--- src/rtl/apb_timer_pkg.sv ---
// Shared constants for the multi-channel APB timer: register offsets, bit positions, CKS codes.
package apb_timer_pkg;

    localparam int CH_STRIDE = 8;

    localparam logic [2:0] OFF_TDR  = 3'd0;
    localparam logic [2:0] OFF_TCR  = 3'd1;
    localparam logic [2:0] OFF_TSR  = 3'd2;
    localparam logic [2:0] OFF_TIER = 3'd3;
    localparam logic [2:0] OFF_TCNT = 3'd4;

    localparam int TCR_LOAD = 7;
    localparam int TCR_DIR  = 5;
    localparam int TCR_EN   = 4;
    localparam int TCR_CKS  = 0;
    localparam logic [7:0] TCR_MASK = 8'hB3;

    localparam int TIER_OVF_IE = 0;
    localparam int TIER_UDF_IE = 1;
    localparam int TIER_ARE    = 2;

    localparam int TSR_OVF = 0;
    localparam int TSR_UDF = 1;

    localparam logic [1:0] CKS_DIV2  = 2'd0;
    localparam logic [1:0] CKS_DIV4  = 2'd1;
    localparam logic [1:0] CKS_DIV8  = 2'd2;
    localparam logic [1:0] CKS_DIV16 = 2'd3;

    // A channel ticks when the low CKS+1 prescaler bits are all ones.
    function automatic logic tick_hit(input logic [3:0] pre, input logic [1:0] cks);
        logic hit;
        case (cks)
            CKS_DIV2:  hit = pre[0];
            CKS_DIV4:  hit = &pre[1:0];
            CKS_DIV8:  hit = &pre[2:0];
            default:   hit = &pre;
        endcase
        return hit;
    endfunction

endpackage

--- src/rtl/timer_channel.sv ---
// One timer channel: TDR/TCR/TIER/TSR registers, up/down counter, flags and interrupt.
module timer_channel
    import apb_timer_pkg::*;
#(
    parameter int DATA_W = 8
) (
    input  logic              pclk,
    input  logic              presetn,
    input  logic              wr_tdr,
    input  logic              wr_tcr,
    input  logic              wr_tsr,
    input  logic              wr_tier,
    input  logic [DATA_W-1:0] pwdata,
    input  logic [3:0]        pre,
    input  logic              run,
    output logic [DATA_W-1:0] tdr_rd,
    output logic [DATA_W-1:0] tcr_rd,
    output logic [DATA_W-1:0] tsr_rd,
    output logic [DATA_W-1:0] tier_rd,
    output logic [DATA_W-1:0] cnt_rd,
    output logic              irq
);

    localparam logic [DATA_W-1:0] CNT_MAX = '1;

    logic [DATA_W-1:0] tdr;
    logic [7:0]        tcr;
    logic [2:0]        tier;
    logic [1:0]        tsr;
    logic [DATA_W-1:0] cnt;

    logic              tick;
    logic              set_ovf;
    logic              set_udf;
    logic [DATA_W-1:0] cnt_n;
    logic [1:0]        tsr_n;

    assign tick = run & tcr[TCR_EN] & ~tcr[TCR_LOAD] & tick_hit(pre, tcr[TCR_CKS +: 2]);

    // Everything here reads the current register values, so a same-cycle
    // TCR/TDR write only takes effect from the following cycle.
    always_comb begin
        cnt_n   = cnt;
        set_ovf = 1'b0;
        set_udf = 1'b0;
        if (tcr[TCR_LOAD]) begin
            cnt_n = tdr;
        end else if (tick) begin
            if (!tcr[TCR_DIR]) begin
                if (cnt == CNT_MAX) begin
                    set_ovf = 1'b1;
                    cnt_n   = tier[TIER_ARE] ? tdr : '0;
                end else begin
                    cnt_n = cnt + 1'b1;
                end
            end else begin
                if (cnt == '0) begin
                    set_udf = 1'b1;
                    cnt_n   = tier[TIER_ARE] ? tdr : CNT_MAX;
                end else begin
                    cnt_n = cnt - 1'b1;
                end
            end
        end
    end

    // Hardware set is applied after the W1C clear so it wins a collision.
    always_comb begin
        tsr_n = tsr;
        if (wr_tsr) tsr_n = tsr_n & ~pwdata[1:0];
        if (set_ovf) tsr_n[TSR_OVF] = 1'b1;
        if (set_udf) tsr_n[TSR_UDF] = 1'b1;
    end

    always_ff @(posedge pclk or negedge presetn) begin
        if (!presetn) begin
            tdr  <= '0;
            tcr  <= '0;
            tier <= '0;
            tsr  <= '0;
            cnt  <= '0;
        end else begin
            if (wr_tdr)  tdr  <= pwdata;
            if (wr_tcr)  tcr  <= pwdata[7:0] & TCR_MASK;
            if (wr_tier) tier <= pwdata[2:0];
            tsr <= tsr_n;
            cnt <= cnt_n;
        end
    end

    assign tdr_rd  = tdr;
    assign tcr_rd  = DATA_W'(tcr);
    assign tsr_rd  = DATA_W'(tsr);
    assign tier_rd = DATA_W'(tier);
    assign cnt_rd  = cnt;

    assign irq = (tsr[TSR_OVF] & tier[TIER_OVF_IE]) | (tsr[TSR_UDF] & tier[TIER_UDF_IE]);

endmodule

--- src/rtl/apb_timer_mc.sv ---
// Multi-channel APB timer top: APB decode, error response, read mux and shared prescaler.
// Optional APB_TIMER_DBG_HALT_EN adds a dbg_halt input that freezes prescaler and ticks.
module apb_timer_mc
    import apb_timer_pkg::*;
#(
    parameter int N_CH   = 2,
    parameter int DATA_W = 8,
    parameter int ADDR_W = 8
) (
    input  logic              pclk,
    input  logic              presetn,
    input  logic              psel,
    input  logic              penable,
    input  logic              pwrite,
    input  logic [ADDR_W-1:0] paddr,
    input  logic [DATA_W-1:0] pwdata,
`ifdef APB_TIMER_DBG_HALT_EN
    input  logic              dbg_halt,
`endif
    output logic [DATA_W-1:0] prdata,
    output logic              pready,
    output logic              pslverr,
    output logic [N_CH-1:0]   irq,
    output logic              irq_any
);

    localparam logic [ADDR_W-1:0] ADDR_LIM = ADDR_W'(N_CH * CH_STRIDE);

    logic [2:0]        offset;
    logic [ADDR_W-4:0] ch_idx;
    logic              access;
    logic              bad;
    logic              wr_ok;
    logic              run;
    logic [3:0]        pre;
    logic [DATA_W-1:0] rd_mux;

    logic [DATA_W-1:0] tdr_rd  [N_CH];
    logic [DATA_W-1:0] tcr_rd  [N_CH];
    logic [DATA_W-1:0] tsr_rd  [N_CH];
    logic [DATA_W-1:0] tier_rd [N_CH];
    logic [DATA_W-1:0] cnt_rd  [N_CH];

    assign offset = paddr[2:0];
    assign ch_idx = paddr[ADDR_W-1:3];
    assign access = psel & penable;
    assign bad    = (offset > OFF_TCNT) | (paddr >= ADDR_LIM) | (pwrite & (offset == OFF_TCNT));
    assign wr_ok  = access & pwrite & ~bad;

    assign pready  = access;
    assign pslverr = access & bad;

`ifdef APB_TIMER_DBG_HALT_EN
    assign run = ~dbg_halt;
`else
    assign run = 1'b1;
`endif

    always_ff @(posedge pclk or negedge presetn) begin
        if (!presetn) begin
            pre <= '0;
        end else if (run) begin
            pre <= pre + 4'd1;
        end
    end

    for (genvar c = 0; c < N_CH; c++) begin : g_ch
        logic wr_ch;
        assign wr_ch = wr_ok & (ch_idx == (ADDR_W-3)'(c));

        timer_channel #(.DATA_W(DATA_W)) u_ch (
            .pclk    (pclk),
            .presetn (presetn),
            .wr_tdr  (wr_ch & (offset == OFF_TDR)),
            .wr_tcr  (wr_ch & (offset == OFF_TCR)),
            .wr_tsr  (wr_ch & (offset == OFF_TSR)),
            .wr_tier (wr_ch & (offset == OFF_TIER)),
            .pwdata  (pwdata),
            .pre     (pre),
            .run     (run),
            .tdr_rd  (tdr_rd[c]),
            .tcr_rd  (tcr_rd[c]),
            .tsr_rd  (tsr_rd[c]),
            .tier_rd (tier_rd[c]),
            .cnt_rd  (cnt_rd[c]),
            .irq     (irq[c])
        );
    end

    always_comb begin
        rd_mux = '0;
        for (int c = 0; c < N_CH; c++) begin
            if (ch_idx == (ADDR_W-3)'(c)) begin
                case (offset)
                    OFF_TDR:  rd_mux = tdr_rd[c];
                    OFF_TCR:  rd_mux = tcr_rd[c];
                    OFF_TSR:  rd_mux = tsr_rd[c];
                    OFF_TIER: rd_mux = tier_rd[c];
                    OFF_TCNT: rd_mux = cnt_rd[c];
                    default:  rd_mux = '0;
                endcase
            end
        end
    end

    assign prdata  = (access & ~bad) ? rd_mux : '0;
    assign irq_any = |irq;

endmodule

--- config.mk ---
export PLATFORM = ihp-sg13g2
export DESIGN_NAME = apb_timer_mc
export DESIGN_NICKNAME = d
export VERILOG_FILES = /design/src/rtl/apb_timer_pkg.sv /design/src/rtl/timer_channel.sv /design/src/rtl/apb_timer_mc.sv
export SDC_FILE = /design/constraint.sdc
export NUM_CORES = 1
export LEC_CHECK = 0
export BUFFER_PORTS_ARGS = -buffer_cell sg13g2_buf_1
export CAP_MARGIN = 20
export CORE_UTILIZATION = 37
export CTS_BUF_LIST = sg13g2_buf_2 sg13g2_buf_4 sg13g2_buf_8
export DETAILED_ROUTE_END_ITERATION = 16
export GPL_ROUTABILITY_DRIVEN = 0
export PLACE_DENSITY_LB_ADDON = 0.3
export SYNTH_ARGS = -nofsm -noshare
export SYNTH_HDL_FRONTEND = slang
export SYNTH_SLANG_ARGS = --single-unit
--- constraint.sdc ---
create_clock -name pclk -period 1.6 [get_ports pclk]
set_input_delay 0.08 -clock pclk [delete_from_list [all_inputs] [get_ports pclk]]
set_output_delay 0.08 -clock pclk [all_outputs]
set_load 0.03 [all_outputs]
--- ihp-sg13g2_excerpts/config.mk ---
# Excerpt of ihp-sg13g2/config.mk
# A value set with ?= is a default, which the design's own settings replace.
export DONT_USE_CELLS += \
sg13g2_lgcp_1 \
sg13g2_sighold \
sg13g2_slgcp_1 \
sg13g2_dfrbp_2
export IO_PLACER_V ?= Metal2
export IO_PLACER_H ?= Metal3
export CORE_MARGIN ?= 17.5
export PLACE_DENSITY ?= 0.65
export MIN_ROUTING_LAYER    ?= Metal2
export MAX_ROUTING_LAYER    ?= Metal5
--- ihp-sg13g2_excerpts/tech.lef ---
# Excerpt of ihp-sg13g2/lef/sg13g2_tech.lef
LAYER Metal1
  TYPE ROUTING ;
  DIRECTION HORIZONTAL ;
  PITCH 0.42 ;
  WIDTH 0.16 ;
END Metal1
LAYER Metal2
  TYPE ROUTING ;
  DIRECTION VERTICAL ;
  PITCH 0.48 ;
  WIDTH 0.20 ;
END Metal2
LAYER Metal3
  TYPE ROUTING ;
  DIRECTION HORIZONTAL ;
  PITCH 0.42 ;
  WIDTH 0.20 ;
END Metal3
LAYER Metal4
  TYPE ROUTING ;
  DIRECTION VERTICAL ;
  PITCH 0.48 ;
  WIDTH 0.20 ;
END Metal4
LAYER Metal5
  TYPE ROUTING ;
  DIRECTION HORIZONTAL ;
  PITCH 0.42 ;
  WIDTH 0.20 ;
END Metal5
# Excerpt of ihp-sg13g2/lef/sg13g2_stdcell.lef
SITE CoreSite
  CLASS CORE ;
  SIZE 0.48 BY 3.78 ;
END CoreSite
--- ihp-sg13g2_excerpts/setRC.tcl ---
# Excerpt of ihp-sg13g2/setRC.tcl
# kohm/um and pF/um, for estimates until the routed wires are extracted.
set_layer_rc -layer Metal2 -resistance 2.53519E-03 -capacitance 1.69121E-04
set_layer_rc -layer Metal3 -resistance 1.54329E-03 -capacitance 1.82832E-04
set_layer_rc -layer Metal4 -resistance 6.31424E-04 -capacitance 1.66454E-04
set_layer_rc -layer Metal5 -resistance 6.84051E-04 -capacitance 8.57431E-05
set_wire_rc -signal -resistance 2.07259E-03 -capacitance 1.73072E-04
set_wire_rc -clock -resistance 2.48603E-03 -capacitance 1.44812E-04
--- ihp-sg13g2_excerpts/cells.lib ---
/* An excerpt, not the whole library; the values are those that the flow read. Cells: for some kinds
   of gate, the type with the most total area after synthesis of run 1. Some cells of the worst
   setup path after synthesis of run 1 are included. Delay tables are given for some arcs of that
   path. Where several tables fit an arc's edges, the slowest sets its delay; tables that set no
   delay on this path are left out. Other cells, attributes and tables are omitted. */
/* ihp-sg13g2/lib/sg13g2_stdcell_typ_1p20V_25C.lib */
library (sg13g2_stdcell_typ_1p20V_25C) {
  delay_model : table_lookup;
  capacitive_load_unit (1,pf);
  leakage_power_unit : "1pW";
  time_unit : "1ns";
  voltage_unit : "1V";
  nom_temperature : 25;
  nom_voltage : 1.2;
  operating_conditions (sg13g2_stdcell_typ_1p20V_25C) {
    process : 1;
    temperature : 25;
    voltage : 1.2;
  }
  lu_table_template (TIMING_DELAY_7x7ds1) {
    variable_1 : input_net_transition;
    variable_2 : total_output_net_capacitance;
  }
  cell (sg13g2_a221oi_1) {
    area : 14.5152;
    cell_leakage_power : 157.856;
    pin (Y) {
      direction : "output";
      function : "!((A1*A2)+(B1*B2)+C1)";
      timing () {
        related_pin : "A2";
        timing_sense : negative_unate;
        timing_type : combinational;
        when : "(A1 * !B1 * !B2 * !C1)";
        cell_fall (TIMING_DELAY_7x7ds1) {
          index_1 ("0.0186, 0.0966, 0.174, 0.3294, 0.6408, 1.263, 2.5074");
          index_2 ("0.001, 0.0234, 0.039, 0.0648, 0.108, 0.18, 0.3");
          values ( \
            "0.0552026, 0.155315, 0.220844, 0.327872, 0.505909, 0.801355, 1.29329", \
            "0.0883934, 0.192661, 0.25844, 0.365528, 0.543579, 0.839288, 1.33081", \
            "0.112074, 0.226075, 0.293782, 0.401708, 0.579876, 0.87565, 1.36818", \
            "0.147756, 0.282244, 0.356759, 0.470356, 0.651347, 0.947513, 1.43954", \
            "0.198737, 0.371859, 0.460826, 0.589753, 0.785599, 1.09101, 1.58485", \
            "0.266986, 0.505638, 0.619567, 0.780686, 1.01003, 1.34929, 1.86871", \
            "0.356952, 0.690319, 0.850505, 1.06355, 1.35743, 1.76887, 2.35952" \
          );
        }
      }
    }
    pin (A1) {
      direction : "input";
      capacitance : 0.00296655;
    }
    pin (A2) {
      direction : "input";
      capacitance : 0.00300247;
    }
    pin (B1) {
      direction : "input";
      capacitance : 0.00292453;
    }
    pin (B2) {
      direction : "input";
      capacitance : 0.00302059;
    }
    pin (C1) {
      direction : "input";
      capacitance : 0.0028559;
    }
  }
  cell (sg13g2_dfrbpq_1) {
    area : 48.9888;
    cell_leakage_power : 510.516;
    pin (Q) {
      direction : "output";
      function : "IQ";
    }
    pin (CLK) {
      direction : "input";
      capacitance : 0.00276968;
    }
    pin (D) {
      direction : "input";
      capacitance : 0.00141962;
    }
    pin (RESET_B) {
      direction : "input";
      capacitance : 0.00508666;
    }
    ff (IQ,IQN) {
      clear : "RESET_B'";
      clocked_on : "CLK";
      next_state : "D";
    }
  }
  cell (sg13g2_inv_1) {
    area : 5.4432;
    pin (Y) {
      direction : "output";
      function : "!(A)";
      timing () {
        related_pin : "A";
        timing_sense : negative_unate;
        timing_type : combinational;
        cell_fall (TIMING_DELAY_7x7ds1) {
          index_1 ("0.0186, 0.0966, 0.174, 0.3294, 0.6408, 1.263, 2.5074");
          index_2 ("0.001, 0.0234, 0.039, 0.0648, 0.108, 0.18, 0.3");
          values ( \
            "0.0198838, 0.0721482, 0.106608, 0.163526, 0.258838, 0.417664, 0.68239", \
            "0.0396842, 0.11785, 0.155482, 0.21366, 0.309006, 0.467732, 0.732414", \
            "0.0504068, 0.151895, 0.196172, 0.259858, 0.357974, 0.517016, 0.781368", \
            "0.0639681, 0.20284, 0.259958, 0.33725, 0.447722, 0.613551, 0.87889", \
            "0.0825663, 0.278092, 0.355484, 0.457674, 0.59548, 0.788178, 1.07181", \
            "0.10692, 0.382434, 0.493138, 0.633677, 0.820791, 1.06594, 1.40599", \
            "0.138582, 0.518518, 0.678865, 0.883179, 1.1421, 1.4823, 1.92415" \
          );
        }
      }
    }
    pin (A) {
      direction : "input";
      capacitance : 0.00286745;
    }
  }
  cell (sg13g2_mux2_1) {
    area : 18.144;
    cell_leakage_power : 246.339;
    pin (X) {
      direction : "output";
      function : "(!S*A0)+(S*A1)";
    }
    pin (A0) {
      direction : "input";
      capacitance : 0.00278055;
    }
    pin (A1) {
      direction : "input";
      capacitance : 0.00288461;
    }
    pin (S) {
      direction : "input";
      capacitance : 0.00505031;
    }
  }
  cell (sg13g2_o21ai_1) {
    area : 9.072;
    cell_leakage_power : 126.64;
    pin (Y) {
      direction : "output";
      function : "!((A1+A2)*B1)";
    }
    pin (A1) {
      direction : "input";
      capacitance : 0.00337155;
    }
    pin (A2) {
      direction : "input";
      capacitance : 0.0033406;
    }
    pin (B1) {
      direction : "input";
      capacitance : 0.00320963;
    }
  }
}
* Use of the excerpt's cells after synthesis of run 1
** Instances and area
- dfrbpq_1 :: number 56, area of all instances 2743.4 um^2
- mux2_1 :: number 44, area of all instances 798.3 um^2
- o21ai_1 :: number 49, area of all instances 444.5 um^2
- a221oi_1 :: number 18, area of all instances 261.3 um^2
- inv_1 :: number 20, area of all instances 108.9 um^2
- other types (30) :: number 245, area of all instances 2469.0 um^2
- all cells :: number 432, area of all instances 6825.4 um^2

* Cell delays on the worst setup path before layout of run 1
No wires, ideal clock.
** Launch
- Path type :: input to output
- Input arrival :: 0.0800 ns
** Arc by arc
- buf_1 :: pins A -> X, edges rise -> rise, input transition 0.0000 ns, fanout 6, load 0.0168 pF, arc delay 0.0879 ns
- inv_1 :: pins A -> Y, edges rise -> fall, input transition 0.0771 ns, fanout 3, load 0.0082 pF, arc delay 0.0576 ns
- buf_1 :: pins A -> X, edges fall -> fall, input transition 0.0419 ns, fanout 10, load 0.0327 pF, arc delay 0.1389 ns
- nor2_1 :: pins A -> Y, edges fall -> rise, input transition 0.1077 ns, fanout 8, load 0.0243 pF, arc delay 0.2130 ns
- a221oi_1 :: pins A2 -> Y, edges rise -> fall, input transition 0.2220 ns, fanout 1, load 0.0030 pF, arc delay 0.1336 ns
- nor4_1 :: pins C -> Y, edges fall -> rise, input transition 0.0902 ns, fanout 1, load 0.0300 pF, arc delay 0.4661 ns
** End of the path
- Arrival time :: 1.1771 ns
- Data required time :: 1.5200 ns
- Slack :: 0.3429 ns

==> flow_summary.yaml, run 1 <==
timing:
  setup_viol: 0
  worstMarginPinSlew_ps: 420
  setup_ws_ps: 221
  timing.fmax_mhz: 725
  drv_fanout: 0
  report.final.slew_viol_count: 0
  finalHoldViolations: 0
  finClkSkew_ps: 11.1
  fin_crit_sh_pct: 86.2
  rsz0062_at_grt: "no"
  min_period_ps: 1380
  setup_tns_ps: 0
  max-slew-margin-rel_pct: 83.2
power:
  power_frac_clock_pct: 17.7
  p_leak_nw: 698
  p_sw_share_pct: 19.5
  ir_drop_mv: 5.13
  power.net_switching_w: 0.000564
  power_frac_comb_pct: 12.7
  intPower_w: 0.00233
  seqPwrFrac_pct: 69.6
  powerDensity_nw_per_um2: 407
cts:
  clk_latency_ps: 240
  post-cts-setup-buffers: 0
  h-tree-depth: 3
  cts.reportedPaths.clkPinSlew_ps: 60
  cts_tree: "built"
  cts_buffers: 9
  cts-root-buf: "buf_4"
  cts-resized-gates: 0
  hold_buffers: 0
  clock_sinks: 56
  clockBufferDepth: 2
logic_synthesis:
  ys_ff_latch: 56
  yosys_warnings: 1
  seq_area_frac_synth_pct: 40.2
  synthesis.area_um2: 6830
  synth.avg_cell_area_um2: 15.8
  ys_types: 35
  ys.flop_type: "dfrbpq_1"
  synthCells: 432
  synth_fp_nets: 453
die:
  die_h_um: 171
  initial_core_util_pct: 38.1
  pin_count: 34
  num_rows: 35
  tap_cells: 0
  die_area_um2: 29200
  core_area_um2: 17900
  die_w_um: 171
drt:
  dr.pass1.iters: 4
  drc: 0
  final_antenna_net_count: 0
  via_per_inst: 7.00
  drt_iter0_drc: 223
  routedWlPerCell_um: 30.1
  vias: 3374
  drt_wl_total_um: 14500
place:
  post-place-ws_ps: 176
  post_dp_cell_area_um2: 6980
  place_inst: 473
  hpwlAfterDp_um: 11600
  port-buffer-count: 33
cells_and_area:
  fin_cells: 482
  final_core_util_pct: 39.7
  syn_to_final_growth_pct: 4.15
  drive_gt1_share_pct: 4.36
  layout_common_cells: "buf_1 (76), dfrbpq_1 (56), o21ai_1 (49)"
  fin_area_um2: 7110
  final_common_cell: "buf_1"
  nets: 505
  antenna_cells: 0
worst_setup_path:
  path_class: "flip-flop to primary output"
  slowest_stage: "dfrbpq_1"
  critical_path.max_fanout: 8
  crit_arrival_ps: 1300
  path_cells: "buf_1, mux2_1, a22oi_1, or2_1, a221oi_1, buf_1"
  reg2regPathDepth: 6
  critPathRequiredTime_ps: 1520
  cp_common_cell: "buf_1"
  worst_setup_path_start_kind: "flip-flop"
  cpPeakStageDelay_ps: 220
  cp-end-kind: "primary output"
global_routing:
  grt_pass1_vias: 3434
  grt_max_degree: 9
  antenna_found_initial: 0
  globalRouteTotalUtil_pct: 7.00
  grt_first_pass_wirelength_um: 22900
  grt-ovfl-total: 0
run:
  cap_violations: 0
hold_path:
  hp-class: "input port to flip-flop"
  worstHoldPathCells: 2
status:
  status: "finished, final reports clean"
==> per-stage QoR <==
step           hold WS [ps]  total power, W
6_report               44.2         0.00289
5_1_grt                25.5         0.00300
4_1_cts                38.9         0.00290
3_5_place_dp            297         0.00241
3_3_place_gp            290         0.00240
2_1_floorplan           177         0.00233
==> layout make-up <==
type / instances / area (µm²)
fill: 1139 / 10800
multi-input combinational: 316 / 3510
timing repair buffer: 81 / 617
inverter: 20 / 109
sequential: 56 / 2740
clock buffer: 9 / 131
==> critical path, delay by kind of cell, from the launching register on <==
family          cells  cell delay, ps
compound gates      2             230
flops               1             220
simple gates        1             120
buf+inv             2             350
mux                 1             130
==> synth_stat cells (3+ instances only) <==
cell type | count | area, µm²
dfrbpq_1 | 56 | 2740
o21ai_1 | 49 | 445
mux2_1 | 44 | 798
nand2_1 | 30 | 218
nor2_1 | 26 | 189
buf_1 | 25 | 181
a21oi_1 | 22 | 200
inv_1 | 20 | 109
a221oi_1 | 18 | 261
nor3_1 | 17 | 154
nand3_1 | 14 | 127
nand2b_1 | 12 | 109
or2_1 | 11 | 99.8
a22oi_1 | 10 | 108
nor4_1 | 9 | 98.0
a21o_1 | 7 | 88.9
and2_1 | 7 | 63.5
buf_4 | 7 | 102
nor2b_1 | 7 | 63.5
nand3b_1 | 6 | 76.2
buf_2 | 5 | 45.4
nand4_1 | 4 | 43.5
xnor2_1 | 4 | 58.1
and3_1 | 3 | 38.1
buf_16 | 3 | 136
or3_1 | 3 | 38.1
or4_1 | 3 | 43.5
==> registers in the layout, indices dropped and copies added, names as in the netlist <==
| register | cells |
|---|---|
| g_ch.u_ch.tdr_rd | 16 |
| g_ch.u_ch.tier | 6 |
| g_ch.u_ch.tsr | 4 |
| g_ch.u_ch.tcr_rd | 10 |
| pre | 4 |
| g_ch.u_ch.cnt_rd | 16 |
==> worst paths after layout <==
check / end / from / slack [ps]
setup reg to reg: g_ch[1].u_ch.cnt_rd[7] / g_ch[1].u_ch.cnt_rd[2] / 220
setup / recovery: prdata[0] / g_ch[1].u_ch.cnt_rd[0] / 220
max in group asynchronous: pre[1] / presetn / 920
min in group asynchronous: g_ch[1].u_ch.cnt_rd[3] / presetn / 230
hold reg to reg: pre[3] / pre[3] / 310
hold / removal: g_ch[1].u_ch.tdr_rd[6] / pwdata[6] / 40
==> metal layers <==
layer / share of wire [%] / vias up / global-route usage, % / routed length (µm)
Metal3: 40 / 104 / 9.96 / 5850
Metal1: - / 1693 / - / -
Metal4: 3.4 / 0 / 0 / 495
Metal5: 0 / - / 0 / 0
Metal2: 56 / 1577 / 19.1 / 8150
==> cells by family after synthesis <==
kind of cell / Yosys count / synth area share, %
and+or+nand+nor: 158 / 21.4
AOI/OAI and AO/OA: 107 / 16.4
xor gates and xnor gates: 5 / 1.06
buffers and inverters: 60 / 8.40
DFF: 56 / 40.2
muxes: 46 / 12.5
==> power groups by stage <==
stage / Sequential, W / Clock, W / Combinational [W]
6_report: 0.00201 / 0.000512 / 0.000367
5_1_grt: 0.00202 / 0.000571 / 0.000411
4_1_cts: 0.00201 / 0.000522 / 0.000367
3_5_place_dp: 0.00204 / 0 / 0.000365
3_3_place_gp: 0.00204 / 0 / 0.000360
2_1_floorplan: 0.00201 / 0 / 0.000322
No activity file was read; power rests on OpenSTA's default activity.
==> run 2: changes to the inputs <==
==> constraint.sdc (replaced) <==
create_clock -name pclk -period 1.6 [get_ports pclk]
set_input_delay 0.16 -clock pclk [delete_from_list [all_inputs] [get_ports pclk]]
set_output_delay 0.16 -clock pclk [all_outputs]
set_load 0.03 [all_outputs]
==> flow_summary.yaml, run 2 (synthesized netlist as in run 1, its figures left out) <==
power:
  seqPwrFrac_pct: 69.4
  powerDensity_nw_per_um2: 405
  power.net_switching_w: 0.000561
  ir_drop_mv: 7.68
  intPower_w: 0.00233
  p_leak_nw: 695
  power_frac_comb_pct: 13.0
  power_frac_clock_pct: 17.6
  p_sw_share_pct: 19.4
die:
  pin_count: 34
  tap_cells: 0
  die_h_um: 171
  initial_core_util_pct: 38.1
  num_rows: 35
  die_area_um2: 29200
  core_area_um2: 17900
  die_w_um: 171
place:
  post-place-ws_ps: 127
  hpwlAfterDp_um: 11500
  post_dp_cell_area_um2: 7000
  port-buffer-count: 33
cells_and_area:
  layout_common_cells: "buf_1 (80), dfrbpq_1 (56), o21ai_1 (49)"
  syn_to_final_growth_pct: 4.55
  drive_gt1_share_pct: 4.71
  final_common_cell: "buf_1"
  fin_area_um2: 7140
  antenna_cells: 0
  n_fill_cell: 1156
  nets: 511
timing:
  drv_fanout: 0
  setup_viol: 0
  report.final.slew_viol_count: 0
  rsz0062_at_grt: "no"
  setup_tns_ps: 0
  min_period_ps: 1440
  setup_ws_ps: 164
  finClkSkew_ps: 12.7
  max-slew-margin-rel_pct: 87.4
  fin_crit_sh_pct: 89.7
  finalHoldViolations: 0
  worstMarginPinSlew_ps: 315
  timing.fmax_mhz: 696
worst_setup_path:
  cp-end-kind: "primary output"
  critical_path.max_fanout: 8
  crit_end: "prdata[4]"
  reg2reg_from: "g_ch[0].u_ch.cnt_rd[1]"
  path_class: "input port to primary output"
  reg2reg_to: "g_ch[0].u_ch.cnt_rd[1]"
  crit_buf_inv: 3
  slowest_stage: "nor4_1"
  reg2regPathDepth: 7
  cpPeakStageDelay_ps: 270
  crit_arrival_ps: 1280
  critPathRequiredTime_ps: 1440
  cp.depth: 7
  r2r_slack_ps: 170
  startpoint: "paddr[0]"
  crit_family: "simple AND/OR/NAND/NOR gates"
  worst_setup_path_start_kind: "input port"
  path_cells: "buf_1, inv_1, nand2_1, o21ai_1, nand2_1, nor4_1, buf_1"
run:
  cap_violations: 0
drt:
  route.metal3.wl_um: 5750
  final_antenna_net_count: 0
  drt_iter0_drc: 180
  drc: 0
  route.metal4.wl_um: 563
  via_per_inst: 6.86
  metal2_length_um: 8080
  routed.top_layer: "Metal4"
  drt_wl_total_um: 14400
  routedWlPerCell_um: 29.5
  vias: 3347
  dr.pass1.iters: 4
cts:
  clock_sinks: 56
  cts-root-buf: "buf_4"
  clockBufferDepth: 2
  clk_latency_ps: 250
  cts_tree: "built"
  cts.reportedPaths.clkPinSlew_ps: 50
  h-tree-depth: 3
  cts_buffers: 9
status:
  status: "finished, final reports clean"
hold_path:
  hp-class: "input port to flip-flop"
global_routing:
  grt_max_degree: 9
  globalRouteTotalUtil_pct: 6.87
  antenna_found_initial: 0
  grt_pass1_vias: 3362
  grt_first_pass_wirelength_um: 22400
  grt-ovfl-total: 0
==> run 2: cell types whose count changed in the layout (fill, tap and decap cells not counted), sizes merged <==
cell and delta:
buf +6
==> run 2: area by class of cell <==
type | instances | area, µm² | area share, %
Sequential cell | 56 | 2740 | 38.4
Clock buffer | 9 | 131 | 1.83
Inverter | 20 | 109 | 1.53
Multi-Input combinational cell | 316 | 3510 | 49.2
Timing Repair Buffer | 87 | 644 | 9.03
==> run 2: power by group through the flow <==
| stage | Combinational (W) | Clock [W] | Sequential [W] |
|---|---|---|---|
| 5_1_grt | 0.000414 | 0.000564 | 0.00201 |
| 6_report | 0.000376 | 0.000510 | 0.00201 |
| 2_1_floorplan | 0.000322 | 0 | 0.00201 |
| 3_5_place_dp | 0.000373 | 0 | 0.00203 |
| 4_1_cts | 0.000374 | 0.000519 | 0.00200 |
| 3_3_place_gp | 0.000368 | 0 | 0.00203 |
==> run 2: repair_timing <==
item                                    4_1_cts  5_1_grt
setup buffers                                 0        0
hold buffers                                  0        0
resized for setup                             0        2
endpoints found under the setup margin        0        1
==> run 2: through the flow <==
stage / cells / hold slack (ps) / utilization [%] / power, W
5_1_grt: 488 / 96.1 / 39.8 / 0.00299
6_report: 488 / 121 / 39.8 / 0.00289
4_1_cts: 488 / 106 / 39.8 / 0.00290
2_1_floorplan: 432 / 257 / - / 0.00233
3_3_place_gp: 479 / 299 / 39.1 / 0.00240
3_5_place_dp: 479 / 309 / 39.1 / 0.00241
==> run 2: worst min-delay path by stage <==
stage / start / endpoint / slack [ps] / cells after the start
after floorplan: presetn / g_ch[0].u_ch.cnt_rd[0] / 260 / 0
final: pwdata[3] / g_ch[0].u_ch.tdr_rd[3] / 120 / 2
after global routing: pwdata[3] / g_ch[1].u_ch.tdr_rd[3] / 100 / 2
after detailed placement: pre[2] / pre[2] / 310 / 1
after global placement: pre[3] / pre[3] / 300 / 1
after CTS: pwdata[3] / g_ch[0].u_ch.tdr_rd[3] / 110 / 2
==> run 2: layer usage <==
layer / track usage (%) / vias to the layer above
Metal1: - / 1701
Metal2: 18.6 / 1542
Metal3: 9.87 / 104
Metal4: 0 / 0
Metal5: 0 / -
==> run 3: changes to the inputs <==
Settings changed: CELL_PAD_IN_SITES_DETAIL_PLACEMENT set to 1, CELL_PAD_IN_SITES_GLOBAL_PLACEMENT set to 1.
==> flow_summary.yaml, run 3 (synthesized netlist as in run 1, its figures left out) <==
cts:
  cts_tree: "built"
  post-cts-setup-buffers: 0
  clk_latency_ps: 240
  cts.reportedPaths.clkPinSlew_ps: 50
  hold_buffers: 0
  cts-root-buf: "buf_4"
  cts_buffers: 9
  h-tree-depth: 3
  clockBufferDepth: 2
  clock_sinks: 56
cells_and_area:
  final_common_cell: "buf_1"
  n_fill_cell: 1295
  antenna_cells: 0
  syn_to_final_growth_pct: 5.05
  layout_common_cells: "buf_1 (83), dfrbpq_1 (56), o21ai_1 (49)"
  nets: 513
  drive_gt1_share_pct: 4.69
timing:
  finClkSkew_ps: 3.75
  min_period_ps: 1460
  rsz0062_at_grt: "no"
  finalHoldViolations: 0
  max-slew-margin-rel_pct: 85.5
  setup_tns_ps: 0
  timing.fmax_mhz: 685
  report.final.slew_viol_count: 0
  drv_fanout: 0
  holdWs_ps: 130
  setup_viol: 0
  fin_crit_sh_pct: 91.3
  worstMarginPinSlew_ps: 364
drt:
  final_antenna_net_count: 0
  vias: 3398
  via_per_inst: 6.93
  drt_iter0_drc: 186
  routedWlPerCell_um: 32.7
  dr.pass1.iters: 4
  drc: 0
  drt_wl_total_um: 16000
global_routing:
  antenna_found_initial: 0
  grt_first_pass_wirelength_um: 25000
  globalRouteTotalUtil_pct: 7.65
  grt_max_degree: 9
  grt_pass1_vias: 3500
  grt-ovfl-total: 0
worst_setup_path:
  path_cells: "buf_1, mux2_1, a22oi_1, or2_1, a221oi_1, buf_1"
  worst_setup_path_start_kind: "flip-flop"
  critical_path.max_fanout: 8
  path_class: "flip-flop to primary output"
  cp-end-kind: "primary output"
  crit_buf_inv: 2
  cp_common_cell: "buf_1"
  crit_family: "buffers and inverters"
  critPathRequiredTime_ps: 1440
  crit_arrival_ps: 1300
  cpPeakStageDelay_ps: 260
  slowest_stage: "dfrbpq_1"
power:
  powerDensity_nw_per_um2: 405
  ir_drop_mv: 7.63
  p_leak_nw: 651
die:
  die_w_um: 171
  num_rows: 35
  die_h_um: 171
  initial_core_util_pct: 38.1
  die_area_um2: 29200
  core_area_um2: 17900
  tap_cells: 0
  pin_count: 34
hold_path:
  hp-class: "input port to flip-flop"
status:
  status: "finished, final reports clean"
run:
  cap_violations: 0
place:
  hpwlAfterDp_um: 13000
  port-buffer-count: 33
-- run 3: cell types whose count changed in the layout (fill, tap and decap cells not counted) --
cell,change
buf_1,+3
buf_2,-3
buf_4,+2
nor4_1,-1
nor4_2,+1
-- run 3: routing by layer --
| layer | GRT usage [%] | share of wire, % | wire (µm) | vias to the layer above |
|---|---|---|---|---|
| Metal1 | - | - | - | 1710 |
| Metal2 | 20.8 | 57 | 9190 | 1619 |
| Metal3 | 10.8 | 40 | 6370 | 69 |
| Metal4 | 0.141 | 3.0 | 486 | 0 |
| Metal5 | 0 | 0 | 0 | - |
-- run 3: worst reg2reg max path, stage by stage, from the launching register on --
cell,delay (ps)
dfrbpq_1,190
buf_1,160
nor3_2,180
nand3_1,310
nor3_1,160
or4_1,120
a21oi_1,70
a21o_1,110
-- run 3: final cells by class --
cell class | instances | area [µm²] | share of cell area, %
Multi-Input combinational cell | 316 | 3520 | 49.1
Sequential cell | 56 | 2740 | 38.3
Timing Repair Buffer | 89 | 668 | 9.31
Clock buffer | 9 | 131 | 1.82
Inverter | 20 | 109 | 1.52
-- run 3: what timing repair did --
action,CTS,global route
resized for setup,0,1
endpoints found under the setup margin,0,1
endpoints found under the hold margin,0,0
-- run 3: worst paths after layout --
check                      depth (start not counted)  slack (ps)                endpoint                    from
setup / recovery                                   6         140               prdata[0]  g_ch[1].u_ch.cnt_rd[0]
max in group asynchronous                          3         910  g_ch[0].u_ch.tcr_rd[1]                 presetn
min in group asynchronous                          2         330  g_ch[0].u_ch.tdr_rd[3]                 presetn
hold / removal                                     2         130  g_ch[0].u_ch.tdr_rd[6]               pwdata[6]
setup reg to reg                                   7         180  g_ch[0].u_ch.cnt_rd[1]  g_ch[0].u_ch.cnt_rd[2]
hold reg to reg                                    2         320  g_ch[0].u_ch.cnt_rd[0]  g_ch[0].u_ch.tdr_rd[0]
-- run 3: metrics by stage --
step / power [W] / std cells / setup WS, ps / utilization (%) / cell area [µm²]
2_1_floorplan: 0.00233 / 432 / 183 / - / 6830
3_3_place_gp: 0.00241 / 481 / 154 / 39.3 / 7030
3_5_place_dp: 0.00243 / 481 / 112 / 39.3 / 7030
4_1_cts: 0.00292 / 490 / 116 / 40.0 / 7160
5_1_grt: 0.00301 / 490 / 27.4 / 40.0 / 7170
6_report: 0.00290 / 490 / 140 / 40.0 / 7170
-- run 3: power by group --
part / internal (W) / total (W) / switching (W)
registers: 0.00196 / 0.00202 / 0.0000542
clock network: 0.000208 / 0.000502 / 0.000294
logic: 0.000161 / 0.000384 / 0.000223
total: 0.00233 / 0.00290 / 0.000571
